This design was run with a modified .lib file in place of the original IHP SG13G2 PDK's. Gate delays, capacitances and power were changed (see the excerpt below), so these are not the results of the original IHP SG13G2. The PDK's .lef, .gds and wire RC files are unchanged.

File: src/rtl/mantissa_multiplier_if.sv
// Operand/result handshake bundle for the mantissa multiplier.
// The master side issues operands and accepts results; the slave side is the multiplier.
interface mantissa_multiplier_if #(
    parameter int unsigned WIDTH = 24
);
    logic             in_valid;
    logic             in_ready;
    logic [WIDTH-1:0] m1;
    logic [WIDTH-1:0] m2;
    logic             out_valid;
    logic             out_ready;
    logic [WIDTH-1:0] m3;
    logic             increment_exponent;

    modport master (
        output in_valid, m1, m2, out_ready,
        input  in_ready, out_valid, m3, increment_exponent
    );

    modport slave (
        input  in_valid, m1, m2, out_ready,
        output in_ready, out_valid, m3, increment_exponent
    );
endinterface

File: src/rtl/mantissa_multiplier.sv
// Sequential shift-add multiplier for floating-point mantissas.
// Multiplies {1,m1} by {1,m2} over WIDTH+1 cycles, then returns the truncated, normalized
// fraction and a flag telling the exponent stage to add one.
module mantissa_multiplier #(
    parameter int unsigned WIDTH = 24
) (
    input logic                  clk,
    input logic                  rst_n,
    mantissa_multiplier_if.slave bus
);
    localparam int unsigned PW = 2 * WIDTH + 2;
    localparam int unsigned CW = $clog2(WIDTH + 1);

    typedef enum logic [1:0] {StIdle, StBusy, StDone} state_t;

    state_t           state_q;
    logic [WIDTH:0]   a_q;
    logic [WIDTH:0]   b_q;
    logic [PW-1:0]    p_q;
    logic [CW-1:0]    count_q;
    logic [WIDTH-1:0] m3_q;
    logic             inc_q;

    logic [PW-1:0]    addend;
    logic [PW-1:0]    p_acc;
    logic             norm_inc;
    logic [WIDTH-1:0] norm_frac;

    // Partial product for the current multiplier bit, plus normalization of the running sum.
    // The implicit leading ones guarantee the product's top set bit is at 2W or 2W+1.
    always_comb begin
        addend    = PW'(a_q) << count_q;
        p_acc     = b_q[0] ? (p_q + addend) : p_q;
        norm_inc  = p_acc[PW-1];
        norm_frac = norm_inc ? p_acc[2*WIDTH -: WIDTH] : p_acc[2*WIDTH-1 -: WIDTH];
    end

    assign bus.in_ready           = (state_q == StIdle);
    assign bus.out_valid          = (state_q == StDone);
    assign bus.m3                 = m3_q;
    assign bus.increment_exponent = inc_q;

    // Control FSM and datapath; results are captured only on the final BUSY edge.
    always_ff @(posedge clk or negedge rst_n) begin
        if (!rst_n) begin
            state_q <= StIdle;
            a_q     <= '0;
            b_q     <= '0;
            p_q     <= '0;
            count_q <= '0;
            m3_q    <= '0;
            inc_q   <= 1'b0;
        end else begin
            case (state_q)
                StIdle: begin
                    if (bus.in_valid) begin
                        a_q     <= {1'b1, bus.m1};
                        b_q     <= {1'b1, bus.m2};
                        p_q     <= '0;
                        count_q <= '0;
                        state_q <= StBusy;
                    end
                end
                StBusy: begin
                    p_q     <= p_acc;
                    b_q     <= b_q >> 1;
                    count_q <= count_q + CW'(1);
                    if (count_q == CW'(WIDTH)) begin
                        m3_q    <= norm_frac;
                        inc_q   <= norm_inc;
                        state_q <= StDone;
                    end
                end
                StDone: begin
                    if (bus.out_ready) begin
                        state_q <= StIdle;
                    end
                end
                default: state_q <= StIdle;
            endcase
        end
    end
endmodule
File: src/flat_wrapper.sv
// flat-port wrapper written by rule: the top's interface ports become plain ports
module mantissa_multiplier_flat 
#(
    parameter int unsigned WIDTH = 24
)
  (clk, rst_n, bus_in_valid, bus_m1, bus_m2, bus_out_ready, bus_in_ready, bus_out_valid, bus_m3, bus_increment_exponent);
  mantissa_multiplier_if #(.WIDTH(WIDTH)) bus_i ();
  input logic clk;
  input logic rst_n;
  input wire logic [$bits(bus_i.in_valid)-1:0] bus_in_valid;
  input wire logic [$bits(bus_i.m1)-1:0] bus_m1;
  input wire logic [$bits(bus_i.m2)-1:0] bus_m2;
  input wire logic [$bits(bus_i.out_ready)-1:0] bus_out_ready;
  output wire logic [$bits(bus_i.in_ready)-1:0] bus_in_ready;
  output wire logic [$bits(bus_i.out_valid)-1:0] bus_out_valid;
  output wire logic [$bits(bus_i.m3)-1:0] bus_m3;
  output wire logic [$bits(bus_i.increment_exponent)-1:0] bus_increment_exponent;
  assign bus_i.in_valid = bus_in_valid;
  assign bus_i.m1 = bus_m1;
  assign bus_i.m2 = bus_m2;
  assign bus_i.out_ready = bus_out_ready;
  assign bus_in_ready = bus_i.in_ready;
  assign bus_out_valid = bus_i.out_valid;
  assign bus_m3 = bus_i.m3;
  assign bus_increment_exponent = bus_i.increment_exponent;
  mantissa_multiplier #(.WIDTH(WIDTH)) u_core (.clk(clk), .rst_n(rst_n), .bus(bus_i));
endmodule
File: config.mk
export PLATFORM = ihp-sg13g2
export DESIGN_NAME = mantissa_multiplier_flat
export DESIGN_NICKNAME = d
export VERILOG_FILES = /design/src/rtl/mantissa_multiplier_if.sv /design/src/rtl/mantissa_multiplier.sv /design/src/flat_wrapper.sv
export SDC_FILE = /design/constraint.sdc
export NUM_CORES = 1
export LEC_CHECK = 0
export BUFFER_PORTS_ARGS = -buffer_cell sg13g2_buf_2
export CAP_MARGIN = 10
export CORE_MARGIN = 22
export CORE_UTILIZATION = 45
export DETAILED_ROUTE_END_ITERATION = 8
export GPL_TIMING_DRIVEN = 0
export LIB_FILES = /design/modified/sg13g2_stdcell_typ_1p20V_25C.lib
export PLACE_DENSITY = 0.68
export RECOVER_POWER = 25
export SKIP_LAST_GASP = 1
export SLEW_MARGIN = 10
export SYNTH_ARGS = -nofsm -noshare
export SYNTH_HDL_FRONTEND = slang
export SYNTH_SLANG_ARGS = --single-unit
File: constraint.sdc
create_clock -name clk -period 10.5 [get_ports clk]
set_input_delay 1.575 -clock clk [delete_from_list [all_inputs] [get_ports clk]]
set_output_delay 1.575 -clock clk [all_outputs]
set_load 0.01 [all_outputs]
File: ihp-sg13g2_excerpts/config.mk
# Excerpt of ihp-sg13g2/config.mk
# A value set with ?= is a default, which the design's own settings replace.
export DONT_USE_CELLS += \
sg13g2_lgcp_1 \
sg13g2_sighold \
sg13g2_slgcp_1 \
sg13g2_dfrbp_2
export CORE_MARGIN ?= 17.5
export PLACE_DENSITY ?= 0.65
export MIN_ROUTING_LAYER    ?= Metal2
export MAX_ROUTING_LAYER    ?= Metal5
File: ihp-sg13g2_excerpts/tech.lef
# Excerpt of ihp-sg13g2/lef/sg13g2_tech.lef
LAYER Metal2
  TYPE ROUTING ;
  DIRECTION VERTICAL ;
  PITCH 0.48 ;
  WIDTH 0.20 ;
END Metal2
LAYER Metal3
  TYPE ROUTING ;
  DIRECTION HORIZONTAL ;
  PITCH 0.42 ;
  WIDTH 0.20 ;
END Metal3
LAYER Metal4
  TYPE ROUTING ;
  DIRECTION VERTICAL ;
  PITCH 0.48 ;
  WIDTH 0.20 ;
END Metal4
LAYER Metal5
  TYPE ROUTING ;
  DIRECTION HORIZONTAL ;
  PITCH 0.42 ;
  WIDTH 0.20 ;
END Metal5
# Excerpt of ihp-sg13g2/lef/sg13g2_stdcell.lef
SITE CoreSite
  CLASS CORE ;
  SIZE 0.48 BY 3.78 ;
END CoreSite
File: ihp-sg13g2_excerpts/setRC.tcl
# Excerpt of ihp-sg13g2/setRC.tcl
# kohm/um and pF/um, for estimates until the routed wires are extracted.
set_layer_rc -layer Metal2 -resistance 2.53519E-03 -capacitance 1.69121E-04
set_layer_rc -layer Metal3 -resistance 1.54329E-03 -capacitance 1.82832E-04
set_layer_rc -layer Metal4 -resistance 6.31424E-04 -capacitance 1.66454E-04
set_layer_rc -layer Metal5 -resistance 6.84051E-04 -capacitance 8.57431E-05
set_wire_rc -signal -resistance 2.07259E-03 -capacitance 1.73072E-04
set_wire_rc -clock -resistance 2.48603E-03 -capacitance 1.44812E-04
File: ihp-sg13g2_excerpts/modified/cells.lib
/* Modified .lib (not the original IHP SG13G2 values) */
/* An excerpt, not the whole library; the values are the modified ones that the flow read. Cells:
   for some kinds of gate, the type with the most total area after synthesis of the first run. It
   also covers part of the worst setup path after synthesis of the first run. Some of that path's
   arcs have their delay table, with only the index points near the path's slews and loads. Where
   several tables fit an arc's edges, the slowest sets its delay; tables that set no delay on this
   path are left out. Further tables are examples, with their first few index points only.
   Everything else is left out. */
/* /design/modified/sg13g2_stdcell_typ_1p20V_25C.lib (modified) */
library (sg13g2_stdcell_typ_1p20V_25C) {
  delay_model : table_lookup;
  capacitive_load_unit (1,pf);
  leakage_power_unit : "1pW";
  time_unit : "1ns";
  voltage_unit : "1V";
  nom_voltage : 1.2;
  power_lut_template (POWER_7x7ds1) {
    variable_1 : input_transition_time;
    variable_2 : total_output_net_capacitance;
  }
  lu_table_template (TIMING_DELAY_7x7ds1) {
    variable_1 : input_net_transition;
    variable_2 : total_output_net_capacitance;
  }
  power_lut_template (passive_POWER_7x1ds1) {
    variable_1 : input_transition_time;
  }
  cell (sg13g2_a21oi_1) {
    area : 9.072;
    cell_leakage_power : 72.1205;
    pin (Y) {
      direction : "output";
      function : "!((A1*A2)+B1)";
    }
    pin (A1) {
      direction : "input";
      capacitance : 0.00388796;
    }
    pin (A2) {
      direction : "input";
      capacitance : 0.00393384;
    }
    pin (B1) {
      direction : "input";
      capacitance : 0.00371299;
    }
  }
  cell (sg13g2_a22oi_1) {
    area : 10.8486;
    pin (Y) {
      direction : "output";
      function : "!((A1*A2)+(B1*B2))";
      timing () {
        related_pin : "A2";
        timing_sense : negative_unate;
        timing_type : combinational;
        when : "(A1 * B1)";
        cell_rise (TIMING_DELAY_7x7ds1) {
          index_1 ("0.0186, 0.0966, 0.174");
          index_2 ("0.001, 0.0234");
          values ( \
            "0.0620053, 0.194092", \
            "0.0923516, 0.228211", \
            "0.111348, 0.256851" \
          );
        }
      }
    }
    pin (A1) {
      direction : "input";
      capacitance : 0.00400366;
    }
    pin (A2) {
      direction : "input";
      capacitance : 0.00399344;
    }
    pin (B1) {
      direction : "input";
      capacitance : 0.00391885;
    }
    pin (B2) {
      direction : "input";
      capacitance : 0.00388985;
    }
  }
  cell (sg13g2_and2_1) {
    area : 9.072;
    cell_leakage_power : 114.216;
    pin (X) {
      direction : "output";
      function : "(A*B)";
    }
    pin (A) {
      direction : "input";
      capacitance : 0.00355958;
    }
    pin (B) {
      direction : "input";
      capacitance : 0.00355057;
    }
  }
  cell (sg13g2_and4_1) {
    area : 14.5152;
    pin (X) {
      direction : "output";
      function : "(A*B*C*D)";
      timing () {
        related_pin : "C";
        timing_sense : positive_unate;
        timing_type : combinational;
        cell_rise (TIMING_DELAY_7x7ds1) {
          index_1 ("0.174, 0.3294");
          index_2 ("0.001, 0.0234");
          values ( \
            "0.265352, 0.386405", \
            "0.313929, 0.439498" \
          );
        }
      }
    }
    pin (A) {
      direction : "input";
      capacitance : 0.00331768;
    }
    pin (B) {
      direction : "input";
      capacitance : 0.00349411;
    }
    pin (C) {
      direction : "input";
      capacitance : 0.00348767;
    }
    pin (D) {
      direction : "input";
      capacitance : 0.00349881;
    }
  }
  cell (sg13g2_buf_1) {
    area : 7.2576;
    cell_leakage_power : 51.849;
    pin (X) {
      direction : "output";
      function : "A";
    }
    pin (A) {
      direction : "input";
      capacitance : 0.00235393;
    }
  }
  cell (sg13g2_buf_16) {
    area : 45.36;
    pin (X) {
      direction : "output";
      function : "A";
      timing () {
        related_pin : "A";
        timing_sense : positive_unate;
        timing_type : combinational;
        cell_rise (TIMING_DELAY_7x7ds1) {
          index_1 ("0.0186, 0.0966, 0.174");
          index_2 ("0.001, 0.3744");
          values ( \
            "0.0526114, 0.122145", \
            "0.0879934, 0.158649", \
            "0.110944, 0.183496" \
          );
        }
      }
    }
    pin (A) {
      direction : "input";
      capacitance : 0.0177319;
    }
  }
  cell (sg13g2_dfrbpq_1) {
    area : 48.9888;
    cell_leakage_power : 209.312;
    pin (Q) {
      direction : "output";
      function : "IQ";
      timing () {
        related_pin : "CLK";
        timing_sense : non_unate;
        timing_type : rising_edge;
        cell_rise (TIMING_DELAY_7x7ds1) {
          index_1 ("0.0186, 0.0966, 0.174");
          index_2 ("0.001, 0.0234");
          values ( \
            "0.12505, 0.177245", \
            "0.155106, 0.207762", \
            "0.175642, 0.2282" \
          );
        }
      }
    }
    pin (CLK) {
      direction : "input";
      capacitance : 0.00387755;
      internal_power () {
        rise_power (passive_POWER_7x1ds1) {
          index_1 ("0.0186, 0.0966, 0.174");
          values ( \
            "0.00740136, 0.00714254, 0.00716022" \
          );
        }
      }
    }
    pin (D) {
      direction : "input";
      capacitance : 0.00198747;
    }
    pin (RESET_B) {
      direction : "input";
      capacitance : 0.00712132;
    }
    ff (IQ,IQN) {
      clear : "RESET_B'";
      clocked_on : "CLK";
      next_state : "D";
    }
  }
  cell (sg13g2_inv_1) {
    area : 5.4432;
    cell_leakage_power : 45.3623;
    pin (Y) {
      direction : "output";
      function : "!(A)";
      timing () {
        related_pin : "A";
        timing_sense : negative_unate;
        timing_type : combinational;
        cell_rise (TIMING_DELAY_7x7ds1) {
          index_1 ("0.0186, 0.0966, 0.174");
          index_2 ("0.001, 0.0234, 0.039");
          values ( \
            "0.0281736, 0.116309, 0.175548", \
            "0.0545718, 0.174509, 0.236109", \
            "0.0677592, 0.220611, 0.289395" \
          );
        }
      }
    }
    pin (A) {
      direction : "input";
      capacitance : 0.00301082;
    }
  }
  cell (sg13g2_mux2_1) {
    area : 18.144;
    cell_leakage_power : 96.0722;
    pin (X) {
      direction : "output";
      function : "(!S*A0)+(S*A1)";
      internal_power () {
        related_pin : "S";
        rise_power (POWER_7x7ds1) {
          index_1 ("0.0186, 0.0966");
          index_2 ("0.001, 0.0234");
          values ( \
            "0.00544606, 0.00567442", \
            "0.00539126, 0.00560804" \
          );
        }
      }
    }
    pin (A0) {
      direction : "input";
      capacitance : 0.00361472;
    }
    pin (A1) {
      direction : "input";
      capacitance : 0.00374999;
    }
    pin (S) {
      direction : "input";
      capacitance : 0.0065654;
    }
  }
  cell (sg13g2_mux4_1) {
    area : 38.1024;
    pin (X) {
      direction : "output";
      function : "(A0*(!S0*!S1))+(A1*(S0*!S1))+(A2*(!S0*S1))+(A3*(S0*S1))";
      timing () {
        related_pin : "A1";
        timing_sense : positive_unate;
        timing_type : combinational;
        cell_fall (TIMING_DELAY_7x7ds1) {
          index_1 ("0.0186, 0.0966");
          index_2 ("0.001, 0.0234, 0.039");
          values ( \
            "0.211937, 0.316132, 0.367454", \
            "0.25196, 0.356243, 0.408121" \
          );
        }
      }
    }
    pin (A0) {
      direction : "input";
      capacitance : 0.00361712;
    }
    pin (A1) {
      direction : "input";
      capacitance : 0.00358766;
    }
    pin (A2) {
      direction : "input";
      capacitance : 0.00361537;
    }
    pin (A3) {
      direction : "input";
      capacitance : 0.00369565;
    }
    pin (S0) {
      direction : "input";
      capacitance : 0.0107234;
    }
    pin (S1) {
      direction : "input";
      capacitance : 0.00652346;
    }
  }
  cell (sg13g2_nand2_1) {
    area : 7.2576;
    cell_leakage_power : 48.7474;
    pin (Y) {
      direction : "output";
      function : "!(A*B)";
    }
    pin (A) {
      direction : "input";
      capacitance : 0.00303023;
    }
    pin (B) {
      direction : "input";
      capacitance : 0.00312703;
    }
  }
  cell (sg13g2_nand2b_1) {
    area : 9.072;
    pin (Y) {
      direction : "output";
      function : "!(!A_N*B)";
      timing () {
        related_pin : "A_N";
        timing_sense : positive_unate;
        timing_type : combinational;
        cell_rise (TIMING_DELAY_7x7ds1) {
          index_1 ("0.0186, 0.0966, 0.174");
          index_2 ("0.001, 0.0234");
          values ( \
            "0.0739677, 0.166939", \
            "0.121326, 0.215109", \
            "0.151194, 0.245835" \
          );
        }
      }
    }
    pin (A_N) {
      direction : "input";
      capacitance : 0.00235429;
    }
    pin (B) {
      direction : "input";
      capacitance : 0.00317664;
    }
  }
  cell (sg13g2_nor2_1) {
    area : 7.2576;
    cell_leakage_power : 38.1448;
    pin (Y) {
      direction : "output";
      function : "!(A+B)";
      timing () {
        related_pin : "A";
        timing_sense : negative_unate;
        timing_type : combinational;
        cell_rise (TIMING_DELAY_7x7ds1) {
          index_1 ("0.0186, 0.0966");
          index_2 ("0.001, 0.0234, 0.039");
          values ( \
            "0.0536933, 0.221334, 0.336251", \
            "0.0839816, 0.261171, 0.376475" \
          );
        }
      }
    }
    pin (A) {
      direction : "input";
      capacitance : 0.00398329;
    }
    pin (B) {
      direction : "input";
      capacitance : 0.00382397;
    }
  }
  cell (sg13g2_o21ai_1) {
    area : 9.072;
    cell_leakage_power : 58.2544;
    pin (Y) {
      direction : "output";
      function : "!((A1+A2)*B1)";
      timing () {
        related_pin : "A1";
        timing_sense : negative_unate;
        timing_type : combinational;
        cell_fall (TIMING_DELAY_7x7ds1) {
          index_1 ("0.0186, 0.0966, 0.174");
          index_2 ("0.001, 0.0234, 0.039");
          values ( \
            "0.0620992, 0.189455, 0.276169", \
            "0.0981043, 0.236584, 0.323925", \
            "0.120447, 0.276439, 0.367231" \
          );
        }
      }
      internal_power () {
        related_pin : "B1";
        rise_power (POWER_7x7ds1) {
          index_1 ("0.0186, 0.0966");
          index_2 ("0.001, 0.0234, 0.039");
          values ( \
            "0.00176066, 0.00229458, 0.00228666", \
            "0.00160122, 0.0020492, 0.00208971" \
          );
        }
      }
    }
    pin (A1) {
      direction : "input";
      capacitance : 0.00411329;
    }
    pin (A2) {
      direction : "input";
      capacitance : 0.00407553;
    }
    pin (B1) {
      direction : "input";
      capacitance : 0.00391575;
    }
  }
  cell (sg13g2_or2_1) {
    area : 9.072;
    cell_leakage_power : 80.4265;
    pin (X) {
      direction : "output";
      function : "(A+B)";
      timing () {
        related_pin : "A";
        timing_sense : positive_unate;
        timing_type : combinational;
        cell_rise (TIMING_DELAY_7x7ds1) {
          index_1 ("0.0186, 0.0966");
          index_2 ("0.001, 0.0234, 0.039");
          values ( \
            "0.0665127, 0.144362, 0.195613", \
            "0.110366, 0.188833, 0.240147" \
          );
        }
      }
    }
    pin (A) {
      direction : "input";
      capacitance : 0.00360437;
    }
    pin (B) {
      direction : "input";
      capacitance : 0.0033538;
    }
  }
  cell (sg13g2_xnor2_1) {
    area : 14.5152;
    cell_leakage_power : 153.866;
    pin (Y) {
      direction : "output";
      function : "!(A^B)";
    }
    pin (A) {
      direction : "input";
      capacitance : 0.00573423;
    }
    pin (B) {
      direction : "input";
      capacitance : 0.00519008;
    }
  }
  cell (sg13g2_xor2_1) {
    area : 14.5152;
    pin (X) {
      direction : "output";
      function : "(A^B)";
      timing () {
        related_pin : "B";
        timing_sense : positive_unate;
        timing_type : combinational;
        when : "!A";
        cell_rise (TIMING_DELAY_7x7ds1) {
          index_1 ("0.0966, 0.174");
          index_2 ("0.001, 0.0234");
          values ( \
            "0.0966202, 0.215521", \
            "0.115996, 0.234966" \
          );
        }
      }
    }
    pin (A) {
      direction : "input";
      capacitance : 0.00586018;
    }
    pin (B) {
      direction : "input";
      capacitance : 0.00523832;
    }
  }
}
Results with the modified .lib:
=== Word-level counts from Yosys, hierarchy flattened ===
Cells that the tools add are included.

* Flip-flop bits (word level): 132
* Input bits: 52
* Output and inout bits: 27

* Add/sub/neg operators: 2
* Equal/unequal tests: 7
* Shifts and indexed selects: 1
* Muxes and demuxes: 12
* Reduce and logical (&&, ||, !) cells: 7

{| class="wikitable"
|+ Operators by type and width
! cell !! number
|-
| two-way mux 50 bit || 2
|-
| case mux 50 bit (2 select lines) || 1
|-
| adder 50 bit || 1
|-
| case mux 25 bit (2 select lines) || 1
|-
| left shift 25 x 5 -> 50 bit || 1
|-
| two-way mux 25 bit || 1
|-
| two-way mux 24 bit || 1
|-
| case mux 5 bit (2 select lines) || 1
|-
| two-way mux 2 bit || 3
|-
| case mux 2 bit (3 select lines) || 1
|-
| AND reduction 2 bit || 3
|-
| AND reduction 3 bit || 2
|-
| adder 5 x 1 -> 5 bit, second input constant || 1
|-
| equality test 5 bit, second input constant || 1
|-
| two-way mux 5 bit || 1
|-
| inequality test 2 x 1 -> 1 bit, second input constant || 2
|-
| inequality test 2 bit, second input constant || 2
|-
| equality test 2 x 1 -> 1 bit, second input constant || 1
|-
| equality test 2 bit, second input constant || 1
|-
| logical NOT 2 bit || 1
|-
| nonzero test 2 bit || 1
|}

=== Logic depth before layout (Yosys ltp) ===
Gate-level depths: netlist of the first run.

* Depth in word-level cells: 4
* Gate-level depth with buffers: 28
* Gate-level depth less buffers: 21

=== Least setup slack after synthesis of the first run ===
Ideal clock, no wire load.

* Path type: reg-to-reg
* From: register u_core.count_q[1]
* To: register u_core.m3_q[9] (netlist: u_core.bus.m3[9])
* Arrival time: 4.138 ns
* Path slack: 6.252 ns
* Stages on the path, launching flop included: 26
* Buffers on the path: 6
* Cells stage by stage: dfrbpq_1 buf_16 buf_16 buf_8 mux4_1 mux4_1 a22oi_1 nand2b_1 buf_8 nand4_1 o21ai_1 and4_1 nand3b_1 a21oi_2 o21ai_1 o21ai_1 a22oi_1 o21ai_1 nand2_2 mux2_1 a22oi_1 xor2_1 buf_8 buf_8 mux2_1 o21ai_1

* Longest elaborated chain between the ends: 4
* Elaborated cells between the ends (all ways): 6
* Those cells by class: add/sub: 1; eq/ne: 1; shift: 1; mux: 2; reduce/logical: 1

{| class="wikitable"
|+ Ends and longest elaborated chain
! what !! RTL line !! RTL
|-
| start, declared || mantissa_multiplier.sv:20 || <nowiki>logic [CW-1:0] count_q;</nowiki>
|-
| start signal, assigned || mantissa_multiplier.sv:67 || <nowiki>count_q <= count_q + CW'(1);</nowiki>
|-
| left shift 25 x 5 -> 50 bit || mantissa_multiplier.sv:32 || <nowiki>addend = PW'(a_q) << count_q;</nowiki>
|-
| adder 50 bit || mantissa_multiplier.sv:33 || <nowiki>p_acc = b_q[0] ? (p_q + addend) : p_q;</nowiki>
|-
| two-way mux 50 bit || mantissa_multiplier.sv:33 ||
|-
| two-way mux 24 bit || mantissa_multiplier.sv:35 || <nowiki>norm_frac = norm_inc ? p_acc[2*WIDTH -: WIDTH] : p_acc[2*WIDTH-1 -: WIDTH];</nowiki>
|-
| end signal, assigned || mantissa_multiplier.sv:69 || <nowiki>m3_q <= norm_frac;</nowiki>
|-
| end, declared || mantissa_multiplier.sv:21 || <nowiki>logic [WIDTH-1:0] m3_q;</nowiki>
|}

Parallel ways exist; a longest one is shown, timed or not. The select of a mux whose other input is x is not followed.
A chain may end at the register's enable or synchronous reset.

=== Final worst setup path of the first run ===
Same ends and word-level chain as after synthesis.

=== The excerpt's cells in the synthesized netlist of the first run ===
{| class="wikitable"
|+ Cells by type
! cell type !! number !! area (um2)
|-
| dfrbpq_1 || 132 || 6466.5
|-
| mux2_1 || 83 || 1506.0
|-
| o21ai_1 || 161 || 1460.6
|-
| mux4_1 || 38 || 1447.9
|-
| nand2_1 || 164 || 1190.2
|-
| xnor2_1 || 66 || 958.0
|-
| a21oi_1 || 96 || 870.9
|-
| buf_1 || 107 || 776.6
|-
| nor2_1 || 107 || 776.6
|-
| a22oi_1 || 46 || 499.0
|-
| and2_1 || 55 || 499.0
|-
| inv_1 || 69 || 375.6
|-
| xor2_1 || 22 || 319.3
|-
| buf_16 || 5 || 226.8
|-
| nand2b_1 || 19 || 172.4
|-
| or2_1 || 17 || 154.2
|-
| and4_1 || 6 || 87.1
|-
| types not in the excerpt (24) || 333 || 3960.8
|-
| all cells || 1526 || 21747.5
|}

=== Slew, load and delay along the worst setup path after synthesis of the first run ===
Ideal clock, no wire load.

* Path type: reg-to-reg
* Clock arrival at the launching flip-flop: 0.0000 ns

{| class="wikitable"
|+ Arc by arc
! cell type !! arc !! edges !! input slew (ns) !! fanout !! load capacitance (pF) !! cell delay (ns) !! arrival at the output (ns)
|-
| dfrbpq_1 || CLK->Q || rise->rise || 0.0000 || 1 || 0.0180 || 0.1575 || 0.1575
|-
| buf_16 || A->X || rise->rise || 0.0660 || 5 || 0.0593 || 0.0851 || 0.2426
|-
| buf_16 || A->X || rise->rise || 0.0288 || 10 || 0.0862 || 0.0731 || 0.3157
|-
| buf_8 || A->X || rise->rise || 0.0334 || 10 || 0.0785 || 0.0879 || 0.4036
|-
| mux4_1 || S0->X || rise->fall || 0.0492 || 2 || 0.0072 || 0.3050 || 0.7086
|-
| mux4_1 || A1->X || fall->fall || 0.0674 || 2 || 0.0077 || 0.2680 || 0.9766
|-
| a22oi_1 || A2->Y || fall->rise || 0.0692 || 3 || 0.0112 || 0.1427 || 1.1193
|-
| nand2b_1 || A_N->Y || rise->rise || 0.1392 || 1 || 0.0091 || 0.1716 || 1.2910
|-
| buf_8 || A->X || rise->rise || 0.0760 || 5 || 0.0171 || 0.0846 || 1.3756
|-
| nand4_1 || A->Y || rise->fall || 0.0233 || 1 || 0.0038 || 0.1158 || 1.4914
|-
| o21ai_1 || A2->Y || fall->rise || 0.1193 || 3 || 0.0114 || 0.2303 || 1.7217
|-
| and4_1 || C->X || rise->rise || 0.2098 || 2 || 0.0073 || 0.3110 || 2.0327
|-
| (+2 left out) || -- || -- || -- || -- || -- || -- || --
|-
| o21ai_1 || A1->Y || rise->fall || 0.1380 || 1 || 0.0038 || 0.1288 || 2.4928
|-
| o21ai_1 || A2->Y || fall->rise || 0.0745 || 2 || 0.0079 || 0.1737 || 2.6665
|-
| a22oi_1 || A2->Y || rise->fall || 0.1602 || 2 || 0.0080 || 0.1319 || 2.7984
|-
| o21ai_1 || A1->Y || fall->rise || 0.0876 || 2 || 0.0101 || 0.2106 || 3.0090
|-
| nand2_2 || B->Y || rise->fall || 0.1889 || 2 || 0.0117 || 0.1472 || 3.1562
|-
| mux2_1 || S->X || fall->fall || 0.0928 || 1 || 0.0038 || 0.1906 || 3.3468
|-
| a22oi_1 || B2->Y || fall->rise || 0.0512 || 3 || 0.0129 || 0.1338 || 3.4807
|-
| xor2_1 || B->X || rise->rise || 0.1519 || 1 || 0.0091 || 0.1532 || 3.6339
|-
| buf_8 || A->X || rise->rise || 0.0951 || 10 || 0.0654 || 0.1114 || 3.7453
|-
| buf_8 || A->X || rise->rise || 0.0453 || 10 || 0.0555 || 0.0848 || 3.8302
|-
| mux2_1 || S->X || rise->fall || 0.0392 || 1 || 0.0038 || 0.2042 || 4.0343
|-
| o21ai_1 || A2->Y || fall->rise || 0.0510 || 1 || 0.0020 || 0.1041 || 4.1384
|}

* Arrival time: 4.1384 ns
* Data required time: 10.3900 ns
* Path slack: 6.2516 ns

Results with the modified .lib:
==> out/metrics.csv, run 1 <==
metric,value,unit
status,"complete, but fails checks",
violations,fanout limit,
die-area,0.0696,mm²
cts_sinks,132,
dp_hpwl,43.2,mm
drv_fanout,1,
drv_slew,0,
critPathLaunchType,flop,
fp.dieW,264,µm
clk_pin_slew,20,ps
synth_cell_types,41,
hold_viol_final,0,
clock.fmax,152,MHz
synth_area,0.0217,mm²
relSlewSlack,75.0,%
cp_data_arrival_time,6820,ps
synth_nets,1578,
grt_max_degree,17,
critical_path_class,reg2reg,
dr.pass1.iters,5,
io-pin-count,79,
clk_latency,360,ps
overflow,0,
grt_pass1_vias,11900,
hp-class,reg2reg,
wl_per_cell,30.6,µm
ys_warn_count,1,
synth-seq-cells,132,
cp_max_fo,8,
antenna_found_initial,0,
vias,11800,
cts_setup_buffers,0,
setup_viol,0,
finalCritPeriodShare,62.7,%
rows,57,
syn_to_final_growth,13.8,%
tapCellCount,0,
slowest_delay,500,ps
rsz0062_at_grt,false,
worstMarginPinSlew,626,ps
wl,53.9,mm
initial_core_util,46.0,%
port_buffers,78,
fin_nets,1811,
core_area,0.0473,mm²
hold_path.startpoint,u_core.bus.m3[14]$_DFFE_PN0P_,
worstSetupStartpoint,u_core.count_q[1]$_DFFE_PN0P_,
synth.avg_cell_area,14.3,µm²
synth_seq_area_share,29.7,%
netlist_instances,1526,
slowest_stage,nor4_1,
root_buffer,buf_8,
r2r_start,u_core.count_q[1]$_DFFE_PN0P_,
drtIter0Drc,712,
antenna_cells,0,
cts_tree,built,
htreeDepth,5,
ant_nets,0,
tns,0,ps
cts_hold_buffers,0,
gp_congestion,0.554,
worstPathRequired,10730,ps
clock_skew,22.9,ps
grt_first_pass_wirelength,82.9,mm
cts_buffers,49,
drive_above_1_share,12.9,%
min_period,6580,ps
cpMostUsedCell,o21ai_1,
cts_resized,0,
vias_per_cell,6.72,
end_kind,flop,
clk_path_buf_depth,3,
grt.total_usage,10.2,%
drcViolationCount,0,
dieHeight,264,µm
cap_violations,0,
## per-layer routing
| layer | wire, µm | global-route usage (%) |
|---|---|---|
| Metal2 | 24900 | 23.7 |
| Metal4 | 3730 | 0.676 |
| Metal5 | 76 | 0 |
| Metal3 | 25200 | 17.2 |
## logic make-up (layout without fill, tap and decap cells)
family	Yosys count	in the layout	synth area share [%]
buffers and inverters	257	492	11.1
AOI/OAI and AO/OA	363	363	16.7
and+or+nand+nor	558	558	22.4
xor gates and xnor gates	88	88	5.87
muxes	128	128	14.2
DFF	132	132	29.7
## stage by stage
step | worst slack, ps | instance area [µm²] | hold WS (ps) | utilization, % | instances
3_5_place_dp | 4040 | 23200 | 269 | 49.1 | 1708
2_1_floorplan | 6250 | 21700 | 263 | - | 1526
6_report | 3920 | 24800 | 268 | 52.4 | 1761
3_3_place_gp | 5420 | 22500 | 264 | 47.5 | 1604
5_1_grt | 3550 | 24800 | 279 | 52.4 | 1761
4_1_cts | 4010 | 24800 | 275 | 52.4 | 1761
## cell usage after synthesis (all sizes together)
master	number	area share [%]
buf	187	9.3
nand2	172	5.9
o21ai	161	6.7
dfrbpq	132	30
nor2	109	3.7
a21oi	98	4.1
mux2	90	7.6
inv	70	1.8
xnor2	66	4.4
and2	56	2.3
nand3	53	2.2
a22oi	46	2.3
a21o	39	2.3
mux4	38	6.7
nand4	30	1.5
nor3	28	1.3
nor2b	24	1.0
xor2	22	1.5
nand2b	21	0.93
a221oi	19	1.3
or2	17	0.71
and3	15	0.88
nand3b	11	0.64
or3	7	0.41
and4	6	0.40
nor4	6	0.30
or4	3	0.20
## placed cells by master, fill, tap and decap left out, drive strengths merged
cell type / n
o21ai: 161
a21oi: 98
buf: 422
nor3: 28
nor2b: 24
a21o: 39
dfrbpq: 132
or2: 17
a221oi: 19
and4: 6
nand3b: 11
or3: 7
nor4: 6
inv: 70
mux4: 38
or4: 3
nand4: 30
xnor2: 66
mux2: 90
nand3: 53
and2: 56
nor2: 109
nand2: 172
a22oi: 46
nand2b: 21
and3: 15
xor2: 22
## cell type report
type / count / area, µm²
clock buffer: 53 / 1560
sequential: 132 / 6470
multi-input combinational: 1137 / 12900
buffer: 187 / 2020
timing repair buffer: 182 / 1440
inverter: 70 / 394
fill: 2739 / 22500
## sequential cells by signal, summed over array words and instances, names as in the netlist
name and flops:
u_core.state_q 2, u_core.count_q 5, u_core.bus.increment_exponent 1, u_core.bus.m3 24
u_core.a_q 25, u_core.b_q 25, u_core.p_q 50
## path summary, 6_finish.rpt
path | cells after the start | slack [ps] | to
min reg2reg | 1 | 270 | u_core.bus.m3[14]$_DFFE_PN0P_
max in group asynchronous | 7 | 7530 | u_core.bus.m3[16]$_DFFE_PN0P_
max | 30 | 3920 | u_core.bus.m3[9]$_DFFE_PN0P_
min in group asynchronous | 3 | 1780 | u_core.a_q[22]$_DFFE_PN0P_
max reg2reg | 30 | 3920 | u_core.bus.m3[9]$_DFFE_PN0P_
min | 1 | 270 | u_core.bus.m3[14]$_DFFE_PN0P_
## critical path: cells and delay by family (launching register included)
| kind | cells | cell delay (ps) |
|---|---|---|
| mux | 2 | 540 |
| xor+xnor | 1 | 200 |
| flops | 1 | 170 |
| simple gates | 6 | 1770 |
| buf+inv | 11 | 1980 |
| compound gates | 10 | 1820 |
Power of run 1 is not shown: default switching activity piles up to over one toggle a cycle in this logic, so the estimate is an artifact.
==> run 2, diff against run 1 <==
--- a/config.mk
+++ b/config.mk
@@ -12,7 +12,7 @@
 export DETAILED_ROUTE_END_ITERATION = 8
 export GPL_TIMING_DRIVEN = 0
 export LIB_FILES = /design/modified/sg13g2_stdcell_typ_1p20V_25C.lib
-export PLACE_DENSITY = 0.68
+export PLACE_DENSITY = 0.71
 export RECOVER_POWER = 25
 export SKIP_LAST_GASP = 1
 export SLEW_MARGIN = 10
==> constraint.sdc (replaced) <==
create_clock -name clk -period 5.3 [get_ports clk]
set_input_delay 0.795 -clock clk [delete_from_list [all_inputs] [get_ports clk]]
set_output_delay 0.795 -clock clk [all_outputs]
set_load 0.01 [all_outputs]
Results with the modified .lib:
==> run 2 against run 1 <==
Compared with the run above:
- the run still ends with fanout limit unresolved
- flip-flop and latch count unchanged
- non-clock buffer count grew 64
- sequential share of layout area fell by 0.79 points
- clock skew decreased by 1.1 ps
- worst hold slack barely moved
- critical path type unchanged
- highest routed layer unchanged
==> out/metrics.csv, run 2 (synthesis results as in run 1) <==
metric,value,unit,change
ant_nets,0,,unchanged
die-area,0.0696,mm²,unchanged
wl_metal2,25.8,mm,was 24.9 mm
drcViolationCount,0,,unchanged
root_buffer,buf_8,,unchanged
drive_above_1_share,15.4,%,was 12.9%
hold_path.startpoint,u_core.bus.increment_exponent$_DFFE_PN0P_,,was u_core.bus.m3[14]$_DFFE_PN0P_
cpMostUsedCell,buf_1,,was o21ai_1
clock.fmax,197,MHz,was 152 MHz
top_register,u_core.p_q,,unchanged
setup_viol,0,,unchanged
wl,55.1,mm,was 53.9 mm
htreeDepth,5,,unchanged
overflow,0,,unchanged
initial_core_util,46.0,%,unchanged
dr.pass1.iters,5,,unchanged
fin_nets,1875,,"was 1,811"
hp-class,reg2reg,,unchanged
cts_tree,built,,unchanged
drv_slew,0,,unchanged
antenna_found_initial,0,,unchanged
seqCellArea,0.00647,mm²,unchanged
grt_pass1_vias,11800,,"was 11,900"
drtIter0Drc,862,,was 712
reg_top3,"u_core.p_q x50, u_core.a_q x25, u_core.b_q x25",,unchanged
end_kind,flop,,unchanged
syn_to_final_growth,17.3,%,was 13.8%
clock_skew,21.8,ps,was 22.9 ps
vias,12400,,"was 11,800"
cts_hold_buffers,0,,unchanged
cp_data_arrival_time,5320,ps,was 6820 ps
critPathLaunchType,flop,,unchanged
r2r_slack,220,ps,was 3920 ps
rr_endpoint,u_core.bus.m3[13]$_DFFE_PN0P_,,was u_core.bus.m3[9]$_DFFE_PN0P_
tapCellCount,0,,unchanged
stdcell_count,1825,,"was 1,761"
clk_pin_slew,30,ps,was 20 ps
finalCritPeriodShare,95.8,%,was 62.7%
multi_input_area,0.0130,mm²,was 0.0129 mm²
dp_slack,-1050,ps,was 4040 ps
relSlewSlack,75.5,%,was 75.0%
grt_max_degree,17,,unchanged
dpl.cell_count,1708,,unchanged
violations,fanout limit,,unchanged
grt_first_pass_wirelength,82.9,mm,about the same
mostFrequentLayoutCells,"buf_1, nand2_1, o21ai_1",,unchanged
metal3WireLength,25.2,mm,about the same
status,"complete, but fails checks",,unchanged
largest_register_ffs,50,,unchanged
dieHeight,264,µm,unchanged
dp_hpwl,42.2,mm,was 43.2 mm
io-pin-count,79,,unchanged
nFillCells,2632,,"was 2,739"
cts_buffers,49,,unchanged
rows,57,,unchanged
worstMarginPinSlew,615,ps,was 626 ps
reg2reg_depth,37,,was 30
critical_path_class,reg2reg,,unchanged
r2r_start,u_core.count_q[1]$_DFFE_PN0P_,,unchanged
place_area,0.0232,mm²,unchanged
clk_path_buf_depth,3,,unchanged
cts_sinks,132,,unchanged
slowest_stage,mux4_1,,was nor4_1
antenna_cells,0,,unchanged
hold_viol_final,0,,unchanged
fp.dieW,264,µm,unchanged
gp_congestion,0.555,,was 0.554
wl_per_cell,30.2,µm,was 30.6 µm
cp_max_fo,8,,unchanged
vias_per_cell,6.79,,was 6.72
cap_violations,0,,unchanged
worstSetupStartpoint,u_core.count_q[1]$_DFFE_PN0P_,,unchanged
drv_fanout,1,,unchanged
stdcell_area,0.0255,mm²,was 0.0248 mm²
clk_latency,370,ps,was 360 ps
final_common_cell,buf_1,,unchanged
grt.total_usage,10.2,%,about the same
min_period,5080,ps,was 6580 ps
slowest_delay,350,ps,was 500 ps
whs_path_depth,1,,unchanged
worstPathRequired,5540,ps,"was 10,730 ps"
metal4_length,4.00,mm,was 3.73 mm
maxUsedRoutingLayer,Metal5,,unchanged
core_area,0.0473,mm²,unchanged
setup_slack,225,ps,was 3920 ps
whs_endpoint,u_core.bus.increment_exponent$_DFFE_PN0P_,,was u_core.bus.m3[14]$_DFFE_PN0P_
port_buffers,78,,unchanged
-- run 2: changes by cell type in the layout (fill, tap and decap cells not counted), moves of 3 or more --
cell    before  now
buf_1      224  255
buf_2      103  117
nor3_2       3    6
buf_8       48   53
buf_4       26   40
nor2_2       2   10
nor2_1     107   99
nor3_1      25   22
-- run 2: stage by stage --
| step | utilization [%] | TNS [ps] | hold slack [ps] |
|---|---|---|---|
| after floorplan | - | 0 | 263 |
| after CTS | 53.1 | 0 | 273 |
| final | 54.0 | 0 | 268 |
| after global placement | 47.5 | 0 | 264 |
| after global routing | 54.0 | -5.82 | 283 |
| after detailed placement | 49.1 | -19620 | 268 |
-- run 2: final cells by class --
type	instances	area share (%)
Buffer	186	7.93
Timing Repair Buffer	247	8.27
Inverter	70	1.54
Clock buffer	53	6.12
Multi-Input combinational cell	1137	50.8
Sequential cell	132	25.3
-- run 2: critical path: cells and delay by family, from the launching register on --
kind	cells	cell delay (ps)
mux	4	1060
buf+inv	18	1670
flops	1	170
simple gates	5	760
compound gates	9	1120
xor+xnor	1	200
-- run 2: routing by layer --
layer | vias to the layer above | track usage, %
Metal1 | 5989 | -
Metal5 | - | 0
Metal2 | 5778 | 24.7
Metal4 | 15 | 0.519
Metal3 | 612 | 16.7
-- run 2: what timing repair did --
item                       CTS  global route
setup endpoints to repair   29            24
setup buffers               29            36
pin swaps                   15            35
resized for setup           34            39
-- run 2: worst max path at each step --
stage,cells after the start,endpoint
after floorplan,25,u_core.bus.m3[9]$_DFFE_PN0P_
after global placement,25,u_core.bus.m3[13]$_DFFE_PN0P_
after detailed placement,29,u_core.bus.m3[13]$_DFFE_PN0P_
after CTS,33,u_core.bus.m3[13]$_DFFE_PN0P_
after global routing,37,u_core.bus.m3[9]$_DFFE_PN0P_
final,37,u_core.bus.m3[13]$_DFFE_PN0P_
Power of run 2 is left out for the same reason.
==> run 3, diff against run 2 <==
--- a/config.mk
+++ b/config.mk
@@ -5,6 +5,7 @@
 export SDC_FILE = /design/constraint.sdc
 export NUM_CORES = 1
 export LEC_CHECK = 0
+export ABC_AREA = 1
 export BUFFER_PORTS_ARGS = -buffer_cell sg13g2_buf_2
 export CAP_MARGIN = 10
 export CORE_MARGIN = 22
@@ -12,7 +13,7 @@
 export DETAILED_ROUTE_END_ITERATION = 8
 export GPL_TIMING_DRIVEN = 0
 export LIB_FILES = /design/modified/sg13g2_stdcell_typ_1p20V_25C.lib
-export PLACE_DENSITY = 0.71
+export PLACE_DENSITY = 0.69
 export RECOVER_POWER = 25
 export SKIP_LAST_GASP = 1
 export SLEW_MARGIN = 10
==> constraint.sdc (replaced) <==
create_clock -name clk -period 5.6 [get_ports clk]
set_input_delay 0.84 -clock clk [delete_from_list [all_inputs] [get_ports clk]]
set_output_delay 0.84 -clock clk [all_outputs]
set_load 0.01 [all_outputs]
Results with the modified .lib:
==> run 3 against run 2 <==
Compared with the run above:
- the flow still finishes with violations (fanout limit)
- worst hold slack worse by 8.4 ps
- critical path depth up 12
- via count down 18%
- flip-flop and latch count unchanged
- die area down 15%
- synthesized cell count down 6.5%
- clock skew down 8.7 ps
- utilization up 0.36 points
- final area down 17%
- clock-buffer cell count unchanged
- register-to-register slack better by 210 ps
- non-clock buffer count down 168
- critical endpoint is now u_core.bus.m3[14]$_DFFE_PN0P_
==> out/metrics.csv, run 3 <==
metric,value,unit,change
status,"complete, but fails checks",,unchanged
violations,fanout limit,,unchanged
mostFrequentLayoutCells,"inv_1, nor2_1, nand2_1",,"was buf_1, nand2_1, o21ai_1"
netlist_instances,1427,,"was 1,526"
drcViolationCount,0,,unchanged
clk_path_buf_depth,3,,unchanged
hp-class,reg2reg,,unchanged
dominantRegCellSynth,dfrbpq_1,,unchanged
whs_endpoint,u_core.p_q[0]$_DFFE_PN0P_,,was u_core.bus.increment_exponent$_DFFE_PN0P_
initial_core_util,45.7,%,was 46.0%
dieHeight,243,µm,was 264 µm
clk_latency,360,ps,was 370 ps
r2r_slack,430,ps,was 220 ps
overflow,0,,unchanged
slowest_stage,dfrbpq_2,,was mux4_1
htreeDepth,5,,unchanged
cp_num_buf_inv,7,,was 18
hold_ws,260,ps,was 268 ps
min_period,5170,ps,was 5080 ps
grt_max_degree,17,,unchanged
synth-seq-cells,132,,unchanged
drv_fanout,1,,unchanged
drtIter0Drc,764,,was 862
fin_nets,1723,,"was 1,875"
io-pin-count,79,,unchanged
finalCritPeriodShare,92.3,%,was 95.8%
wl,41.4,mm,was 55.1 mm
synth.most_common_cell,nor2_1,,was nand2_1
die-area,0.0592,mm²,was 0.0696 mm²
tapCellCount,0,,unchanged
core_area,0.0391,mm²,was 0.0473 mm²
rows,52,,was 57
nFillCells,2301,,"was 2,632"
rr_endpoint,u_core.bus.m3[14]$_DFFE_PN0P_,,was u_core.bus.m3[13]$_DFFE_PN0P_
hold_path.startpoint,u_core.p_q[0]$_DFFE_PN0P_,,was u_core.bus.increment_exponent$_DFFE_PN0P_
postLayoutCoreUtil,54.4,%,was 54.0%
cts_tree,built,,unchanged
top_register,u_core.p_q,,unchanged
drv_slew,0,,unchanged
largest_register_ffs,50,,unchanged
vias_per_cell,6.05,,was 6.79
dp_hpwl,32.5,mm,was 42.2 mm
relSlewSlack,74.6,%,was 75.5%
synth_cell_types,34,,was 41
setup_viol,0,,unchanged
critPathLaunchType,flop,,unchanged
synth_top_area_cell,dfrbpq_1,,unchanged
clock_skew,13.1,ps,was 21.8 ps
synth_area,0.0179,mm²,was 0.0217 mm²
hold_viol_final,0,,unchanged
vias,10100,,"was 12,400"
worstMarginPinSlew,638,ps,was 615 ps
cap_violations,0,,unchanged
final_common_cell,inv_1,,was buf_1
netlist_top_cells_count,"nor2_1, inv_1, nand2_1, a21oi_1, dfrbpq_1",,"was nand2_1, o21ai_1, dfrbpq_1, buf_1, nor2_1"
drive_above_1_share,17.5,%,was 15.4%
ant_nets,0,,unchanged
root_buffer,buf_8,,unchanged
whs_path_depth,2,,was 1
cpMostUsedCell,nand2_2,,was buf_1
clock.fmax,194,MHz,was 197 MHz
antenna_found_initial,0,,unchanged
cp_top_family,simple AND/OR/NAND/NOR gates,,was buffers and inverters
path_depth,49,,was 37
r2r_start,u_core.count_q[0]$_DFFE_PN0P_,,was u_core.count_q[1]$_DFFE_PN0P_
cts_sinks,132,,unchanged
syn_to_final_growth,18.8,%,was 17.3%
synth_seq_area_share,36.2,%,was 29.7%
fp.dieW,243,µm,was 264 µm
worstPathRequired,5850,ps,was 5540 ps
wl_per_cell,24.7,µm,was 30.2 µm
synthTopCellsByArea,"dfrbpq_1, a21oi_1, nor2_1",,"was dfrbpq_1, mux2_1, o21ai_1"
reg2reg_depth,49,,was 37
cp_max_fo,8,,unchanged
antenna_cells,0,,unchanged
port_buffers,78,,unchanged
reg_top3,"u_core.p_q x50, u_core.a_q x25, u_core.b_q x25",,unchanged
ys_warn_count,1,,unchanged
grt_first_pass_wirelength,63.6,mm,was 82.9 mm
dr.pass1.iters,5,,unchanged
slowest_delay,190,ps,was 350 ps
cts_buffers,49,,unchanged
synth_nets,1479,,"was 1,578"
clk_pin_slew,30,ps,about the same
synth_top_area_share,36.2,%,was 29.7%
synth.avg_cell_area,12.5,µm²,was 14.3 µm²
cp_data_arrival_time,5420,ps,was 5320 ps
grt_pass1_vias,9766,,"was 11,800"
grt.total_usage,9.25,%,was 10.2%
end_kind,flop,,unchanged
gp_congestion,0.514,,was 0.555
critical_path_class,reg2reg,,unchanged
==> run 3: cell count changes after synthesis, moves of 37 or more <==
cell	change
o21ai_1	-63
mux4_1	-38
buf_1	-52
buf_2	-37
nand2_2	+37
nor2_1	+100
a21oi_1	+85
mux2_1	-52
inv_1	+130
and2_1	-47
==> run 3: worst register-to-register path: cells and delay by family, from the launching register on <==
| family | cells | stage delay (ps) |
|---|---|---|
| buffers and inverters | 7 | 670 |
| DFF | 1 | 190 |
| xor gates and xnor gates | 1 | 140 |
| AOI/OAI and AO/OA | 6 | 860 |
| and+or+nand+nor | 35 | 3220 |
==> run 3: worst max path at each step <==
stage | start | end | slack, ps
after floorplan | u_core.count_q[0]$_DFFE_PN0P_ | u_core.bus.m3[18]$_DFFE_PN0P_ | 1140
after global placement | u_core.count_q[0]$_DFFE_PN0P_ | u_core.bus.m3[18]$_DFFE_PN0P_ | 450
after detailed placement | u_core.count_q[0]$_DFFE_PN0P_ | u_core.bus.m3[18]$_DFFE_PN0P_ | -210
after CTS | u_core.count_q[0]$_DFFE_PN0P_ | u_core.bus.m3[20]$_DFFE_PN0P_ | 1
after global routing | u_core.a_q[0]$_DFFE_PN0P_ | u_core.bus.m3[21]$_DFFE_PN0P_ | -20
final | u_core.count_q[0]$_DFFE_PN0P_ | u_core.bus.m3[14]$_DFFE_PN0P_ | 430
==> run 3: logic make-up (layout without fill, tap and decap cells) <==
kind of cell	count (synthesis)	after routing	share of synthesized area [%]
flip-flops	132	132	36.2
XOR/XNOR	39	39	3.17
AND/OR/NAND/NOR	563	563	25.2
multiplexers	32	32	3.26
AO/OA/AOI/OAI	383	383	21.5
buffers and inverters	278	524	10.6
==> run 3: timing repair <==
action	CTS	global route
gates resized for setup	6	57
pin swaps	1	13
hold buffers	0	0
setup endpoints to repair	19	34
setup buffers	2	23
==> run 3: final cells by class <==
| cell class | instances | area (µm²) | share of cell area [%] |
|---|---|---|---|
| Inverter | 206 | 1150 | 5.43 |
| Clock buffer | 53 | 1560 | 7.36 |
| Sequential cell | 132 | 6470 | 30.5 |
| Multi-Input combinational cell | 1017 | 9730 | 45.8 |
| Timing Repair Buffer | 193 | 1570 | 7.39 |
| Buffer | 72 | 753 | 3.55 |
==> run 3: stage by stage <==
step / setup TNS, ps / area, µm² / setup slack [ps] / std cells
after floorplan: 0 / 17900 / 1140 / 1427
after global placement: 0 / 18600 / 453 / 1505
after detailed placement: -2960 / 19200 / -206 / 1595
after CTS: 0 / 20800 / 1.01 / 1650
after global routing: -26.2 / 21200 / -21.3 / 1673
final: 0 / 21200 / 433 / 1673
==> run 3: per-layer routing <==
metal | wire length, µm | share of wire, % | GRT usage [%] | vias to the layer above
Metal5 | 2 | 0.0048 | 0 | -
Metal4 | 2290 | 5.5 | 0.171 | 2
Metal1 | - | - | - | 5186
Metal2 | 21600 | 52 | 23.5 | 4565
Metal3 | 17500 | 42 | 14.3 | 364
Power of run 3 is left out for the same reason.
